===== src/rtl/wb_aperture_ctrl.sv =====
// Wishbone cycle controller between the AHB-to-FPGA bridge and four fabric
// clients (FPGA registers, UART0, UART1, QL reserved). Each bridge cycle is
// decoded to one 4 KB aperture. The selected client's cycle line is gated,
// and its ack and read data are returned to the bridge one cycle later.
// Unmapped or unanswered cycles end with DEFAULT_READ_VALUE, so the bridge
// can never hang.
//
// Handshake: the bridge holds WBs_CYC/WBs_STB/WBs_ADR stable from the strobe
// until WBs_ACK. A cycle is accepted only in IDLE. WBs_ACK is a registered
// single-cycle pulse, and WBs_RD_DAT is valid in that cycle and holds until
// the next load. A client finishes its cycle by raising its sl_ack_i bit
// while its sl_cyc_o bit is high. Dropping WBs_CYC before the ack abandons
// the cycle: no ack is returned and no error is counted.
module wb_aperture_ctrl #(
    parameter int                   APERWIDTH                = 17,
    parameter int                   APERSIZE                 = 10,
    parameter logic [APERWIDTH-1:0] FPGA_REG_BASE_ADDRESS    = 17'h00000,
    parameter logic [APERWIDTH-1:0] UART0_BASE_ADDRESS       = 17'h01000,
    parameter logic [APERWIDTH-1:0] UART1_BASE_ADDRESS       = 17'h02000,
    parameter logic [APERWIDTH-1:0] QL_RESERVED_BASE_ADDRESS = 17'h03000,
    parameter logic [31:0]          DEFAULT_READ_VALUE       = 32'hBAD_FAB_AC,
    parameter int                   DEFAULT_CNTR_WIDTH       = 3,
    parameter int                   DEFAULT_CNTR_TIMEOUT     = 7
) (
    input  logic                 WB_CLK,
    input  logic                 WB_RST,
    input  logic [APERWIDTH-1:0] WBs_ADR,
    input  logic                 WBs_CYC,
    input  logic                 WBs_STB,
    input  logic                 WBs_WE,
    output logic [31:0]          WBs_RD_DAT,
    output logic                 WBs_ACK,
    output logic [3:0]           sl_cyc_o,
    input  logic [3:0]           sl_ack_i,
    input  logic [31:0]          sl_rd_dat0_i,
    input  logic [31:0]          sl_rd_dat1_i,
    input  logic [31:0]          sl_rd_dat2_i,
    input  logic [31:0]          sl_rd_dat3_i,
    output logic                 timeout_o,
    output logic [7:0]           err_cnt_o,
    output logic [1:0]           fsm_state
);

    localparam int DEC_LSB = APERSIZE + 2;
    localparam logic [DEFAULT_CNTR_WIDTH-1:0] TIMEOUT_VAL =
        DEFAULT_CNTR_TIMEOUT[DEFAULT_CNTR_WIDTH-1:0];

    typedef enum logic [1:0] {
        IDLE   = 2'd0,
        ACTIVE = 2'd1,
        DONE   = 2'd2
    } state_t;

    state_t                        state;
    logic [3:0]                    sel_q;
    logic [DEFAULT_CNTR_WIDTH-1:0] cntr;
    logic [3:0]                    hit;
    logic [31:0]                   sel_dat;

    // Byte-offset bits and the write flag do not affect the cycle sequence.
    logic unused_ok;
    assign unused_ok = &{1'b0, WBs_ADR[DEC_LSB-1:0], WBs_WE};

    // Aperture decode: compare the address page against each client base.
    always_comb begin
        hit    = 4'b0000;
        hit[0] = (WBs_ADR[APERWIDTH-1:DEC_LSB] == FPGA_REG_BASE_ADDRESS[APERWIDTH-1:DEC_LSB]);
        hit[1] = (WBs_ADR[APERWIDTH-1:DEC_LSB] == UART0_BASE_ADDRESS[APERWIDTH-1:DEC_LSB]);
        hit[2] = (WBs_ADR[APERWIDTH-1:DEC_LSB] == UART1_BASE_ADDRESS[APERWIDTH-1:DEC_LSB]);
        hit[3] = (WBs_ADR[APERWIDTH-1:DEC_LSB] == QL_RESERVED_BASE_ADDRESS[APERWIDTH-1:DEC_LSB]);
    end

    // Read-data mux steered by the one-hot select captured at acceptance.
    always_comb begin
        sel_dat = ({32{sel_q[0]}} & sl_rd_dat0_i)
                | ({32{sel_q[1]}} & sl_rd_dat1_i)
                | ({32{sel_q[2]}} & sl_rd_dat2_i)
                | ({32{sel_q[3]}} & sl_rd_dat3_i);
    end

    // Only the selected client sees a cycle, and only while the bridge holds CYC.
    assign sl_cyc_o  = (state == ACTIVE) ? (sel_q & {4{WBs_CYC}}) : 4'b0000;
    assign fsm_state = state;

    // Cycle sequencer: accept, wait for the client or time out, ack once.
    always_ff @(posedge WB_CLK) begin
        if (WB_RST) begin
            state      <= IDLE;
            sel_q      <= 4'b0000;
            cntr       <= '0;
            WBs_ACK    <= 1'b0;
            WBs_RD_DAT <= 32'h0;
            timeout_o  <= 1'b0;
            err_cnt_o  <= 8'h00;
        end else begin
            WBs_ACK   <= 1'b0;
            timeout_o <= 1'b0;
            case (state)
                IDLE: begin
                    if (WBs_CYC && WBs_STB) begin
                        cntr <= '0;
                        if (hit != 4'b0000) begin
                            // Lowest-numbered match wins if bases ever overlap.
                            sel_q <= hit & (~hit + 4'b0001);
                            state <= ACTIVE;
                        end else begin
                            sel_q      <= 4'b0000;
                            WBs_RD_DAT <= DEFAULT_READ_VALUE;
                            WBs_ACK    <= 1'b1;
                            if (err_cnt_o != 8'hFF) err_cnt_o <= err_cnt_o + 8'd1;
                            state      <= DONE;
                        end
                    end
                end
                ACTIVE: begin
                    if (!WBs_CYC) begin
                        state <= IDLE;
                    end else if ((sl_ack_i & sel_q) != 4'b0000) begin
                        // A client ack wins over a timeout in the same cycle.
                        WBs_RD_DAT <= sel_dat;
                        WBs_ACK    <= 1'b1;
                        state      <= DONE;
                    end else if (cntr == TIMEOUT_VAL) begin
                        WBs_RD_DAT <= DEFAULT_READ_VALUE;
                        WBs_ACK    <= 1'b1;
                        timeout_o  <= 1'b1;
                        if (err_cnt_o != 8'hFF) err_cnt_o <= err_cnt_o + 8'd1;
                        state      <= DONE;
                    end else begin
                        cntr <= cntr + 1'b1;
                    end
                end
                DONE: begin
                    state <= IDLE;
                end
                default: begin
                    state <= IDLE;
                end
            endcase
        end
    end

endmodule


===== config.mk =====
export PLATFORM = ihp-sg13g2
export DESIGN_NAME = wb_aperture_ctrl
export DESIGN_NICKNAME = d
export VERILOG_FILES = /design/src/rtl/wb_aperture_ctrl.sv
export SDC_FILE = /design/constraint.sdc
export NUM_CORES = 1
export LEC_CHECK = 0
export ABC_CLOCK_PERIOD_IN_PS = 2150
export BUFFER_PORTS_ARGS = -buffer_cell sg13g2_buf_2
export CORE_ASPECT_RATIO = 0.75
export CORE_UTILIZATION = 49
export DETAILED_ROUTE_END_ITERATION = 6
export PLACE_DENSITY_LB_ADDON = 0.05
export SETUP_SLACK_MARGIN = 0.5
export SLEW_MARGIN = 20
export SYNTH_ARGS = -nofsm -noshare
export SYNTH_HDL_FRONTEND = slang
export SYNTH_SLANG_ARGS = --single-unit

===== constraint.sdc =====
create_clock -name WB_CLK -period 2.15 [get_ports WB_CLK]
set_input_delay 0 -clock WB_CLK [delete_from_list [all_inputs] [get_ports WB_CLK]]
set_output_delay 0 -clock WB_CLK [all_outputs]
set_load 0.02 [all_outputs]

# After elaboration in Yosys (flattened, before gate mapping)
# Index checks and enable logic that the tools add are counted.
dict set report word_totals {
  input_bits 154
  reg_bits 51
  out_inout_bits 48
}
dict set report op_classes {
  muxes 32
  bitwise_logic 13
  add_sub_neg 3
  n_eq_ne 14
  n_reduce_logical 12
}
# cell n
set op_table {}
lappend op_table {{$mux 32} 5}
lappend op_table {{$and 32x32->32} 4}
lappend op_table {{$or 32x32->32} 3}
lappend op_table {{$pmux 32 s2} 1}
lappend op_table {{$mux 8} 6}
lappend op_table {{$pmux 8 s2} 1}
lappend op_table {{$and 4x4->4} 3}
lappend op_table {{$mux 3} 4}
lappend op_table {{$eq 5x2->1 const B} 2}
lappend op_table {{$mux 2} 5}
lappend op_table {{$ne 2x2->1 const B} 5}
lappend op_table {{$reduce_and 5->1} 2}
lappend op_table {{$add 8x1->8 const B} 1}
lappend op_table {{$mux 4} 2}
lappend op_table {{$ne 8x8->1 const B} 1}
lappend op_table {{$reduce_bool 4->1} 2}
lappend op_table {{$pmux 3 s2} 1}
lappend op_table {{$reduce_and 6->1} 1}
lappend op_table {{$eq 5x1->1 const B} 1}
lappend op_table {{$logic_not 5->1} 1}
lappend op_table {{$mux 1} 5}
lappend op_table {{$add 4x1->4 const B} 1}
lappend op_table {{$ne 4x2->1 const B} 1}
lappend op_table {{$not 4->4} 1}
lappend op_table {{13 further kinds} 15}

# Longest topological paths before layout
# Gate-level depths: netlist of the first run.
dict set report logic_depth {
  ltp_word 7
  ltp_mapped 8
  ltp_nobuf 5
}

# Least setup slack after synthesis of the first run
# No wires, ideal clock.
dict set report synth_path {
  kind {flip-flop to flip-flop}
  startpoint {reg state[1], in the netlist fsm_state[1]}
  endpoint {reg err_cnt_o[1]}
  path_slack_ns 1.063
  stages_incl_launch_ff 7
  t_required_ns 2.024
  t_arrival_ns 0.961
  setup_ns 0.126
  path_buffers 1
  cell_sequence {dfrbpq_1 -> nand3b_1 -> or2_1 -> a221oi_1 -> buf_2 -> nand3_1 -> a21oi_1}
}
dict set report synth_between {
  elab_chain_cells 3
  word_cells_on_any_way 10
  cone_classes {6 x eq/ne; 1 x mux; 3 x reduce/logical}
}
# element line_no
set synth_rtl {}
lappend synth_rtl {{from (decl)} 54} ;# state_t state;
lappend synth_rtl {{from (signal assigned)} 88} ;# state <= IDLE;
lappend synth_rtl {{from (signal assigned)} 105} ;# state <= ACTIVE;
lappend synth_rtl {{from (signal assigned)} 111} ;# state <= DONE;
lappend synth_rtl {{$eq 2x1->1 / $logic_not 2->1 (equally long branches)} 98} ;# case (state)
lappend synth_rtl {{$ne 2x1->1 (no source line), or another cell as far along} --}
lappend synth_rtl {{$reduce_and 6->1 (no source line)} --}
lappend synth_rtl {{to (signal assigned)} 110} ;# if (err_cnt_o != 8'hFF) err_cnt_o <= err_cnt_o + 8'd1;
lappend synth_rtl {{to (signal assigned)} 127} ;# if (err_cnt_o != 8'hFF) err_cnt_o <= err_cnt_o + 8'd1;
lappend synth_rtl {{to (decl)} 40} ;# output logic [7:0] err_cnt_o,
# Parallel ways exist; a longest one is shown, timed or not.
# A chain may end at the register's enable or synchronous reset.

# Worst setup path after layout of the first run
dict set report layout_path {
  startpoint {reg state[1], in the netlist fsm_state[1]}
  endpoint {reg WBs_RD_DAT[13]}
}
dict set report layout_between {
  elab_chain_cells 3
  word_cells_on_any_way 9
  cone_classes {5 x eq/ne; 1 x mux; 3 x reduce/logical}
}
# element line_no
set layout_rtl {}
lappend layout_rtl {{$eq 2x1->1 / $logic_not 2->1 (equally long branches)} 98}
lappend layout_rtl {{$ne 3x1->1 (no source line), or another cell as far along} --}
lappend layout_rtl {{$reduce_and 5->1 (no source line)} --}
lappend layout_rtl {{to (signal assigned)} 120} ;# WBs_RD_DAT <= sel_dat;
lappend layout_rtl {{to (decl)} 31} ;# output logic [31:0] WBs_RD_DAT,
# Parallel ways exist; a longest one is shown, timed or not.

==> results of run 1 <==
-- kinds of logic after synthesis --
group	Yosys count	synth area share [%]
flip-flops	51	47.5
AO/OA/AOI/OAI	121	26.2
buffers and inverters	58	8.70
AND/OR/NAND/NOR	98	16.8
other	1	0.138
XOR/XNOR	1	0.276
multiplexers	1	0.345
-- repair_timing --
action,4_1_cts,5_1_grt
endpoints found under the setup margin,0,8
hold endpoints to repair,7,0
setup buffers,0,2
hold buffers,4,0
-- report_power, final --
group | switching [mW] | total [mW] | internal [mW]
registers | 0.0115 | 1.33 | 1.32
clock network | 0.213 | 0.375 | 0.162
logic | 0.101 | 0.206 | 0.106
-- metal layers --
metal   global-route usage [%]  vias up
Metal1                       -     1763
Metal2                    26.0     1544
Metal3                    17.2      105
Metal4                   0.356        0
Metal5                       0        -
-- path summary, 6_finish.rpt --
check,startpoint,endpoint,slack [ns],depth (start not counted)
max,fsm_state[1],WBs_RD_DAT[13],0.73,6
min,WBs_ADR[12],sel_q[2],0.04,4
max reg2reg,fsm_state[1],WBs_RD_DAT[13],0.73,6
min reg2reg,WBs_RD_DAT[23],WBs_RD_DAT[23],0.31,2
-- synth_stat cells (all sizes together) --
library cell | number | share of area [%]
a21o | 4 | 0.97
a21oi | 12 | 2.1
a221oi | 22 | 6.1
a22oi | 83 | 17
and2 | 34 | 5.9
and3 | 1 | 0.24
and4 | 6 | 1.7
buf | 30 | 5.8
dfrbpq | 51 | 48
inv | 28 | 2.9
mux2 | 1 | 0.35
nand2 | 15 | 2.1
nand2b | 1 | 0.17
nand3 | 8 | 1.4
nand3b | 1 | 0.24
nand4 | 1 | 0.21
nor2 | 19 | 2.6
nor2b | 1 | 0.17
nor3 | 6 | 1.0
nor4 | 3 | 0.62
or2 | 1 | 0.17
or3 | 1 | 0.24
tiehi | 1 | 0.14
xnor2 | 1 | 0.28
-- cell usage in the layout (no fill, tap or decap), types with 14 or more instances in the layout --
cell,synthesis,layout
buf_2,1,189
nor2_1,19,19
tiehi,1,51
dfrbpq_1,51,51
a221oi_1,22,22
nand2_1,14,14
inv_1,28,33
buf_1,21,43
and2_1,34,34
a22oi_1,83,83
-- through the flow --
step                      total power, mW  utilization, %  setup WS [ns]  hold WS, ns  instance area, um2
after floorplan                      1.42               -           1.06       0.0894                5620
after global placement               1.54            70.8          0.639        0.200                7330
after detailed placement             1.55            70.8          0.608        0.206                7330
after CTS                            1.91            73.0          0.598       0.0262                7550
after global routing                 1.97            73.1          0.545       0.0326                7570
final                                1.91            73.1          0.728       0.0354                7570
-- critical path: stages, from the launching register on --
cell	delay (ns)
dfrbpq_1	0.25
nor2_1	0.14
and3_1	0.22
a22oi_1	0.17
buf_2	0.15
buf_1	0.16
a221oi_1	0.19
-- state kept, by name, summed over array words and instances (netlist names) --
name / flops
fsm_state: 2
timeout_o: 1
sel_q: 4
WBs_RD_DAT: 32
cntr: 3
err_cnt_o: 8
WBs_ACK: 1
-- area by class of cell --
cell class	instances	area, um2
Tie cell	51	370
Inverter	28	152
Clock inverter	5	27.2
Timing Repair Buffer	236	2090
Fill cell	519	2780
Clock buffer	9	131
Sequential cell	51	2500
Multi-Input combinational cell	221	2300
==> reports/metrics.yaml, run 1 <==
gr-total-overflow: 0
vias_per_cell: 5.68
ys_seq_elements: 51
drt_wl_total_mm: 15.6
worstPathArrival_ns: 1.51
rsz0062_at_grt: "no"
leakage_nw: 217
netlist_instances: 331
cts_tree: "built"
drtAntennaViolNets: 0
drive_gt1_share_pct: 33.1
metal4_length_um: 685
dp_hpwl_mm: 13.2
drc: 0
seq_area_frac_synth_pct: 47.5
hold_viol: 0
post_cts_resize_count: 0
wire_per_inst_um: 26.0
fin_crit_sh_pct: 66.1
fin_tns_setup_ns: 0
report.final.slew_viol_count: 0
antennaDiodeCount: 0
start_kind: "flop"
firstDrtPassIters: 4
taps: 0
globalRouteTotalUtil_pct: 10.6
clk_path_buf_depth: 2
globalplace.congestion: 0.605
start_util_pct: 50.8
critPathKind: "flop to flop"
clockRootBuffer: "buf_4"
dp_cells: 581
max_slew.worst_pin.slew_ns: 0.252
p_per_area_nw_per_um2: 252
die_y_um: 125
htreeDepth: 3
endpoint_kind: "flop"
slew-limit-headroom_pct: 90.0
status: "completed"
cap_violations: 0
antenna_found_initial: 0
clk_pin_slew_ns: 0.05
fp.dieArea_um2: 19300
grt_pass1_vias: 3463
drt-metal2-wl_mm: 7.81
cts_sinks: 51
layout_min_cycle_time_ns: 1.42
hp-class: "primary input to flop"
fp.dieW_um: 155
vias: 3412
ioPinCount: 202
cp_max_fo: 8
ys.warnings.count: 1
synth_area_um2: 5260
insertion_delay_ns: 0.23
rows: 23
setup-violations-final: 0
fanout_violations: 0
layout.nets: 752
top_layer: "Metal4"
grt_max_degree: 9
fp.coreArea_um2: 10300
io_buffers: 188
grt_pass1_wl_mm: 23.4
avgSynthCellArea_um2: 15.9
layout.cells.non_filler: 601
fmax_mhz: 703
syn_to_final_growth_pct: 43.9
cts_made_buffers: 9
initialDrtViolationCount: 232
cp.required_ns: 2.23
ir_drop_mv: 3.37
dr_wl_metal3_mm: 7.13
yosysUniqueCellTypes: 28
skew_ns: 0.00466
Power figures use the tool's default switching activity.
==> run 2, diff against run 1 <==
--- a/config.mk
+++ b/config.mk
@@ -5,10 +5,10 @@
 export SDC_FILE = /design/constraint.sdc
 export NUM_CORES = 1
 export LEC_CHECK = 0
-export ABC_CLOCK_PERIOD_IN_PS = 2150
+export ABC_CLOCK_PERIOD_IN_PS = 1300
 export BUFFER_PORTS_ARGS = -buffer_cell sg13g2_buf_2
 export CORE_ASPECT_RATIO = 0.75
-export CORE_UTILIZATION = 49
+export CORE_UTILIZATION = 41
 export DETAILED_ROUTE_END_ITERATION = 6
 export PLACE_DENSITY_LB_ADDON = 0.05
 export SETUP_SLACK_MARGIN = 0.5
==> constraint.sdc (replaced) <==
create_clock -name WB_CLK -period 1.3 [get_ports WB_CLK]
set_input_delay 0 -clock WB_CLK [delete_from_list [all_inputs] [get_ports WB_CLK]]
set_output_delay 0 -clock WB_CLK [all_outputs]
set_load 0.02 [all_outputs]
==> run 2 against run 1 <==
Critical endpoint is now err_cnt_o[4]. Largest power group unchanged. Fmax up 22%. Critical path depth up 1. Worst hold slack got worse by 0.017 ns. Final cell count up 4.3%. Register-to-register slack worse by 0.59 ns. Setup slack lost 0.59 ns.
==> reports/metrics.yaml, run 2 (same netlist as run 1, synthesis figures left out) <==
endpoint_kind: "flop"
clk_path_buf_depth: 2  # unchanged
cts_made_buffers: 9  # unchanged
setup-violations-final: 0  # unchanged
largestRegisters: "WBs_RD_DAT x32, err_cnt_o x8, sel_q x4"
vias_per_cell: 5.43  # -4.4%
ir_drop_mv: 10.2  # +200%
leakage_nw: 317  # +46%
clk_pin_slew_ns: 0.05  # about the same
grt_pass1_wl_mm: 23.3  # -0.34%
die_y_um: 133  # +6.7%
hp-class: "primary input to flop"
antenna_found_initial: 0  # unchanged
regMostFlops: "WBs_RD_DAT"
mostFrequentLayoutCells: "211 x buf_2, 83 x a22oi_1, 51 x tiehi"
taps: 0  # unchanged
regArea_um2: 2520  # +0.80%
htreeDepth: 3  # unchanged
insertion_delay_ns: 0.24  # about the same
firstDrtPassIters: 4  # unchanged
ioPinCount: 202  # unchanged
largest_reg_flops: 32  # unchanged
max_slew.worst_pin.slew_ns: 0.187  # -0.0652 ns
worstPathArrival_ns: 1.27  # -0.24 ns
drtAntennaViolNets: 0  # unchanged
fp.dieArea_um2: 22100  # +14%
drc: 0  # unchanged
worst_path_max_delay_cell: "a221oi_1"
cap_violations: 0  # unchanged
rows: 25  # +8.7%
antennaDiodeCount: 0  # unchanged
cts_tree: "built"
start_kind: "flop"
layout_commonest_cell: "buf_2"
globalRouteTotalUtil_pct: 9.38  # -1.3 points
fp.coreArea_um2: 12300  # +19%
dp_hpwl_mm: 13.1  # -0.62%
layout_min_cycle_time_ns: 1.16  # -0.257 ns
rsz0062_at_grt: "yes"
layout.nets: 776  # +3.2%
cp.required_ns: 1.41  # -0.82 ns
critPathKind: "flop to flop"
multi_input_area_um2: 2370  # +3.2%
cp_cell_sequence: "a22oi_1 > nand2_2 > a221oi_1 > buf_1 > buf_1 > nand3_1 > a21oi_1"
wire_per_inst_um: 25.6  # -1.7%
grt_max_degree: 9  # unchanged
globalplace.congestion: 0.592  # -2.1%
worst_slack_ns: 0.136  # -0.593 ns
post-place-ws_ns: 0.0366  # -0.572 ns
clockRootBuffer: "buf_4"
fin_tns_setup_ns: 0  # unchanged
drt-metal2-wl_mm: 8.22  # +5.3%
nFillCells: 653  # +26%
fmax_mhz: 859  # +22%
metal4_length_um: 353  # -48%
skew_ns: 0.00629  # +0.00163 ns
cts_sinks: 51  # unchanged
vias: 3403  # -0.26%
start_util_pct: 42.8  # -8.0 points
drive_gt1_share_pct: 40.4  # +7.2 points
grt_pass1_vias: 3540  # +2.2%
slew-limit-headroom_pct: 92.6  # +2.6 points
gr-total-overflow: 0  # unchanged
status: "completed"
fp.dieW_um: 166  # +7.2%
place_area_um2: 7360  # +0.40%
syn_to_final_growth_pct: 51.8
slowest_delay_ns: 0.21  # -0.04 ns
io_buffers: 188  # unchanged
report.final.slew_viol_count: 0  # unchanged
dr_wl_metal3_mm: 7.46  # +4.6%
initialDrtViolationCount: 196  # -16%
hold_viol: 0  # unchanged
final_area_um2: 7980  # +5.5%
crit_top_cell: "buf_1"
post-route-util_pct: 64.9  # -8.2 points
fanout_violations: 0  # unchanged
p_per_area_nw_per_um2: 401  # +59%
cp_max_fo: 4  # -4
drt_wl_total_mm: 16.0  # +2.6%
fin_crit_sh_pct: 89.6  # +23 points
## run 2: cell types whose count changed in the layout (fill, tap and decap cells not counted), sizes merged
cell         previous run  this run
dlygate4sd3             4         3
buf                   241       268
## run 2: final timing paths
path             startpoint        endpoint  slack, ns  depth (start not counted)
max                sel_q[2]    err_cnt_o[4]       0.14                          7
min             WBs_ADR[12]        sel_q[2]       0.02                          4
max reg2reg        sel_q[2]    err_cnt_o[4]       0.14                          7
min reg2reg  WBs_RD_DAT[28]  WBs_RD_DAT[28]       0.30                          2
## run 2: final cells by class
| class | instances | area share (%) |
|---|---|---|
| Timing Repair Buffer | 260 | 30.1 |
| Inverter | 28 | 1.91 |
| Multi-Input combinational cell | 221 | 29.7 |
| Clock buffer | 11 | 1.82 |
| Sequential cell | 51 | 31.5 |
| Tie cell | 51 | 4.64 |
| Clock inverter | 5 | 0.341 |
## run 2: per-stage QoR
stage          power, mW  hold WS (ns)  std cells
6_report            3.20        0.0184        627
5_1_grt             3.31        0.0117        627
4_1_cts             3.21       0.00877        620
3_5_place_dp        2.56         0.216        580
3_3_place_gp        2.55         0.206        580
2_1_floorplan       2.36        0.0895        381
## run 2: layer usage
layer | track usage, % | share of wire, % | up-vias
Metal1 | - | - | 1811
Metal4 | 0.211 | 2.2 | 0
Metal2 | 22.6 | 51 | 1530
Metal3 | 15.6 | 47 | 62
Metal5 | 0 | 0 | -
## run 2: what timing repair did
| item | in CTS | in global routing |
|---|---|---|
| resized for setup | 29 | 15 |
| hold buffers | 3 | 0 |
| setup buffers | 21 | 7 |
| endpoints found under the setup margin | 55 | 55 |
| hold endpoints to repair | 4 | 0 |
| pin swaps | 37 | 18 |
## run 2: critical path: cells and delay by family, from the launching register on
family,cells,cell delay (ns)
compound gates,3,0.46
flops,1,0.20
buf+inv,2,0.19
simple gates,2,0.20
## run 2: power by group
part           total (mW)  switching [mW]  internal, mW
Combinational       0.369           0.173         0.196
Sequential           2.20          0.0188          2.18
Clock               0.634           0.349         0.284
==> run 3, diff against run 2 <==
--- a/config.mk
+++ b/config.mk
@@ -7,9 +7,12 @@
 export LEC_CHECK = 0
 export ABC_CLOCK_PERIOD_IN_PS = 1300
 export BUFFER_PORTS_ARGS = -buffer_cell sg13g2_buf_2
+export CELL_PAD_IN_SITES_DETAIL_PLACEMENT = 0
+export CELL_PAD_IN_SITES_GLOBAL_PLACEMENT = 1
 export CORE_ASPECT_RATIO = 0.75
-export CORE_UTILIZATION = 41
+export CORE_UTILIZATION = 30
 export DETAILED_ROUTE_END_ITERATION = 6
+export GPL_TIMING_DRIVEN = 0
 export PLACE_DENSITY_LB_ADDON = 0.05
 export SETUP_SLACK_MARGIN = 0.5
 export SLEW_MARGIN = 20
==> run 3 against run 2 <==
Final cell count grew 4.8%. Design area grew 12%. Sequential share of layout area shrank 3.5 points. Clock power grew 51%. Clock skew shrank 0.0014 ns. Combinational power grew 16%. Non-clock buffer count grew 30. Register-to-register slack lost 0.11 ns. Critical endpoint is now fsm_state[0]. Largest cell class is now buffers. Highest routed layer unchanged.
==> reports/metrics.yaml, run 3 (same netlist as run 1, synthesis figures left out) <==
antennaDiodeCount: 0  # unchanged
fin_crit_sh_pct: 98.1  # +8.5 points
worstRegToRegCells: 11  # +4
rr_endpoint: "fsm_state[0]"
max_slew.worst_pin.slew_ns: 0.211  # +0.0241 ns
regArea_um2: 2510  # -0.22%
fanout_violations: 0  # unchanged
multi_input_area_um2: 2380  # +0.23%
largestRegisters: "WBs_RD_DAT x32, err_cnt_o x8, sel_q x4"
largest_reg_flops: 32  # unchanged
nFillCells: 1001  # +53%
fp.dieW_um: 188  # +13%
cts_made_buffers: 9  # unchanged
status: "completed"
dp_cells: 592  # +2.1%
fp.dieArea_um2: 28100  # +27%
clockRootBuffer: "buf_8"
cp.required_ns: 1.34  # -0.07 ns
antenna_found_initial: 0  # unchanged
mostFrequentLayoutCells: "198 x buf_2, 83 x a22oi_1, 54 x buf_1"
cp_max_fo: 2  # -2
layout_min_cycle_time_ns: 1.27  # +0.110 ns
globalRouteTotalUtil_pct: 8.73  # -0.66 points
drc: 0  # unchanged
hold_path_depth: 3  # -1
drt_wl_total_mm: 18.9  # +18%
post-place-ws_ns: -0.202  # -0.239 ns
cap_violations: 0  # unchanged
leakage_nw: 546  # +72%
cts_sinks: 51  # unchanged
worst_slack_ns: 0.0253  # -0.110 ns
firstDrtPassIters: 4  # unchanged
p_per_area_nw_per_um2: 401  # about the same
vias: 3529  # +3.7%
layout.cells.non_filler: 657  # +4.8%
taps: 0  # unchanged
slew-limit-headroom_pct: 91.6  # -0.96 points
critPathKind: "flop to flop"
hp-class: "primary input to flop"
insertion_delay_ns: 0.18  # -0.06 ns
grt_pass1_vias: 3741  # +5.7%
rsz0062_at_grt: "yes"
skew_ns: 0.00492  # -0.00137 ns
worstPathArrival_ns: 1.32  # +0.05 ns
worstHoldStart: "WBs_CYC"
ioPinCount: 202  # unchanged
grt_pass1_wl_mm: 26.9  # +16%
grt_max_degree: 9  # unchanged
htreeDepth: 3  # unchanged
initialDrtViolationCount: 178  # -9.2%
globalplace.congestion: 0.585  # -1.2%
dr_wl_metal3_mm: 8.57  # +15%
clk_path_buf_depth: 2  # unchanged
ir_drop_mv: 5.96  # -42%
r2r_start: "sel_q[0]"
fmax_mhz: 784  # -8.7%
cts_tree: "built"
min_to: "fsm_state[0]"
wire_per_inst_um: 28.7  # +12%
layout.nets: 806  # +3.9%
start_util_pct: 31.5  # -11 points
rows: 29  # +16%
rrSetupSlack_ns: 0.03  # -0.11 ns
drt-metal2-wl_mm: 9.77  # +19%
postCtsHoldBufs: 0  # -3
fp.coreArea_um2: 16700  # +36%
metal4_length_um: 520  # +47%
drtAntennaViolNets: 0  # unchanged
clk_pin_slew_ns: 0.03  # -0.02 ns
report.final.slew_viol_count: 0  # unchanged
io_buffers: 187  # -0.53%
endpoint_kind: "flop"
start_kind: "flop"
hold_viol: 0  # unchanged
syn_to_final_growth_pct: 70.5
die_y_um: 150  # +12%
regMostFlops: "WBs_RD_DAT"
dp_hpwl_mm: 15.2  # +16%
layout_commonest_cell: "buf_2"
fin_tns_setup_ns: 0  # unchanged
drive_gt1_share_pct: 41.4  # +1.0 points
vias_per_cell: 5.37  # -1.0%
setup-violations-final: 0  # unchanged
gr-total-overflow: 0  # unchanged
==> run 3: changes by cell type in the layout (fill, tap and decap cells not counted), moves of 2 or more <==
cell | previous run | this run
a21oi_1 | 8 | 5
nor3_1 | 4 | 6
dfrbpq_2 | 11 | 8
buf_16 | 0 | 9
buf_8 | 5 | 39
a21oi_2 | 4 | 7
buf_1 | 40 | 54
buf_2 | 211 | 198
buf_4 | 12 | 1
nor3_2 | 2 | 0
dfrbpq_1 | 40 | 43
dlygate4sd3_1 | 3 | 0
==> run 3: how the worst max path moves through the flow <==
stage	startpoint	cells past startpoint	end
5_1_grt	sel_q[0]	11	fsm_state[0]
4_1_cts	sel_q[1]	11	fsm_state[0]
3_5_place_dp	sel_q[0]	9	WBs_RD_DAT[26]
3_3_place_gp	sel_q[0]	6	WBs_RD_DAT[26]
6_report	sel_q[0]	11	fsm_state[0]
2_1_floorplan	sel_q[0]	8	WBs_RD_DAT[0]
==> run 3: repair_timing <==
item / CTS / global route
setup endpoints to repair: 55 / 55
setup buffers: 35 / 14
pin swaps: 47 / 19
gates resized for setup: 88 / 28
==> run 3: per-layer routing <==
metal	track usage, %	part of all wire, %	vias to the layer above
Metal1	-	-	1877
Metal2	20.6	52	1593
Metal3	14.8	45	59
Metal4	0.197	2.8	0
Metal5	0	0	-
==> run 3: layout make-up <==
cell class,count,area share [%]
tie,51,4.13
clock buffer,11,2.53
timing repair buffer,260,31.2
multi-input combinational,221,26.5
clock inverter,5,0.303
buffer,30,5.68
sequential,51,28.0
inverter,28,1.70
==> run 3: worst max-delay path: stages, from the launching register on <==
cell and delay, ns:
dfrbpq_1 0.18, buf_8 0.08, a22oi_1 0.14, nand3_1 0.13, buf_1 0.09, buf_1 0.06
buf_1 0.06, buf_1 0.06, buf_1 0.06, buf_1 0.06, mux2_1 0.12, nor4_2 0.08
==> run 3: power breakdown <==
group          switching [mW]  internal [mW]
logic                   0.188          0.240
clock network           0.419          0.539
registers              0.0187           2.19
total                   0.626           2.97
==> run 3: per-stage QoR <==
stage | hold WS [ns] | util (%) | power (mW) | area [um2]
after floorplan | 0.0895 | - | 2.36 | 5640
after global placement | 0.204 | 44.0 | 2.56 | 7330
after detailed placement | 0.202 | 45.0 | 2.58 | 7510
after CTS | 0.00282 | 51.8 | 3.60 | 8640
after global routing | 0.0276 | 53.8 | 3.72 | 8970
final | 0.0350 | 53.8 | 3.59 | 8970
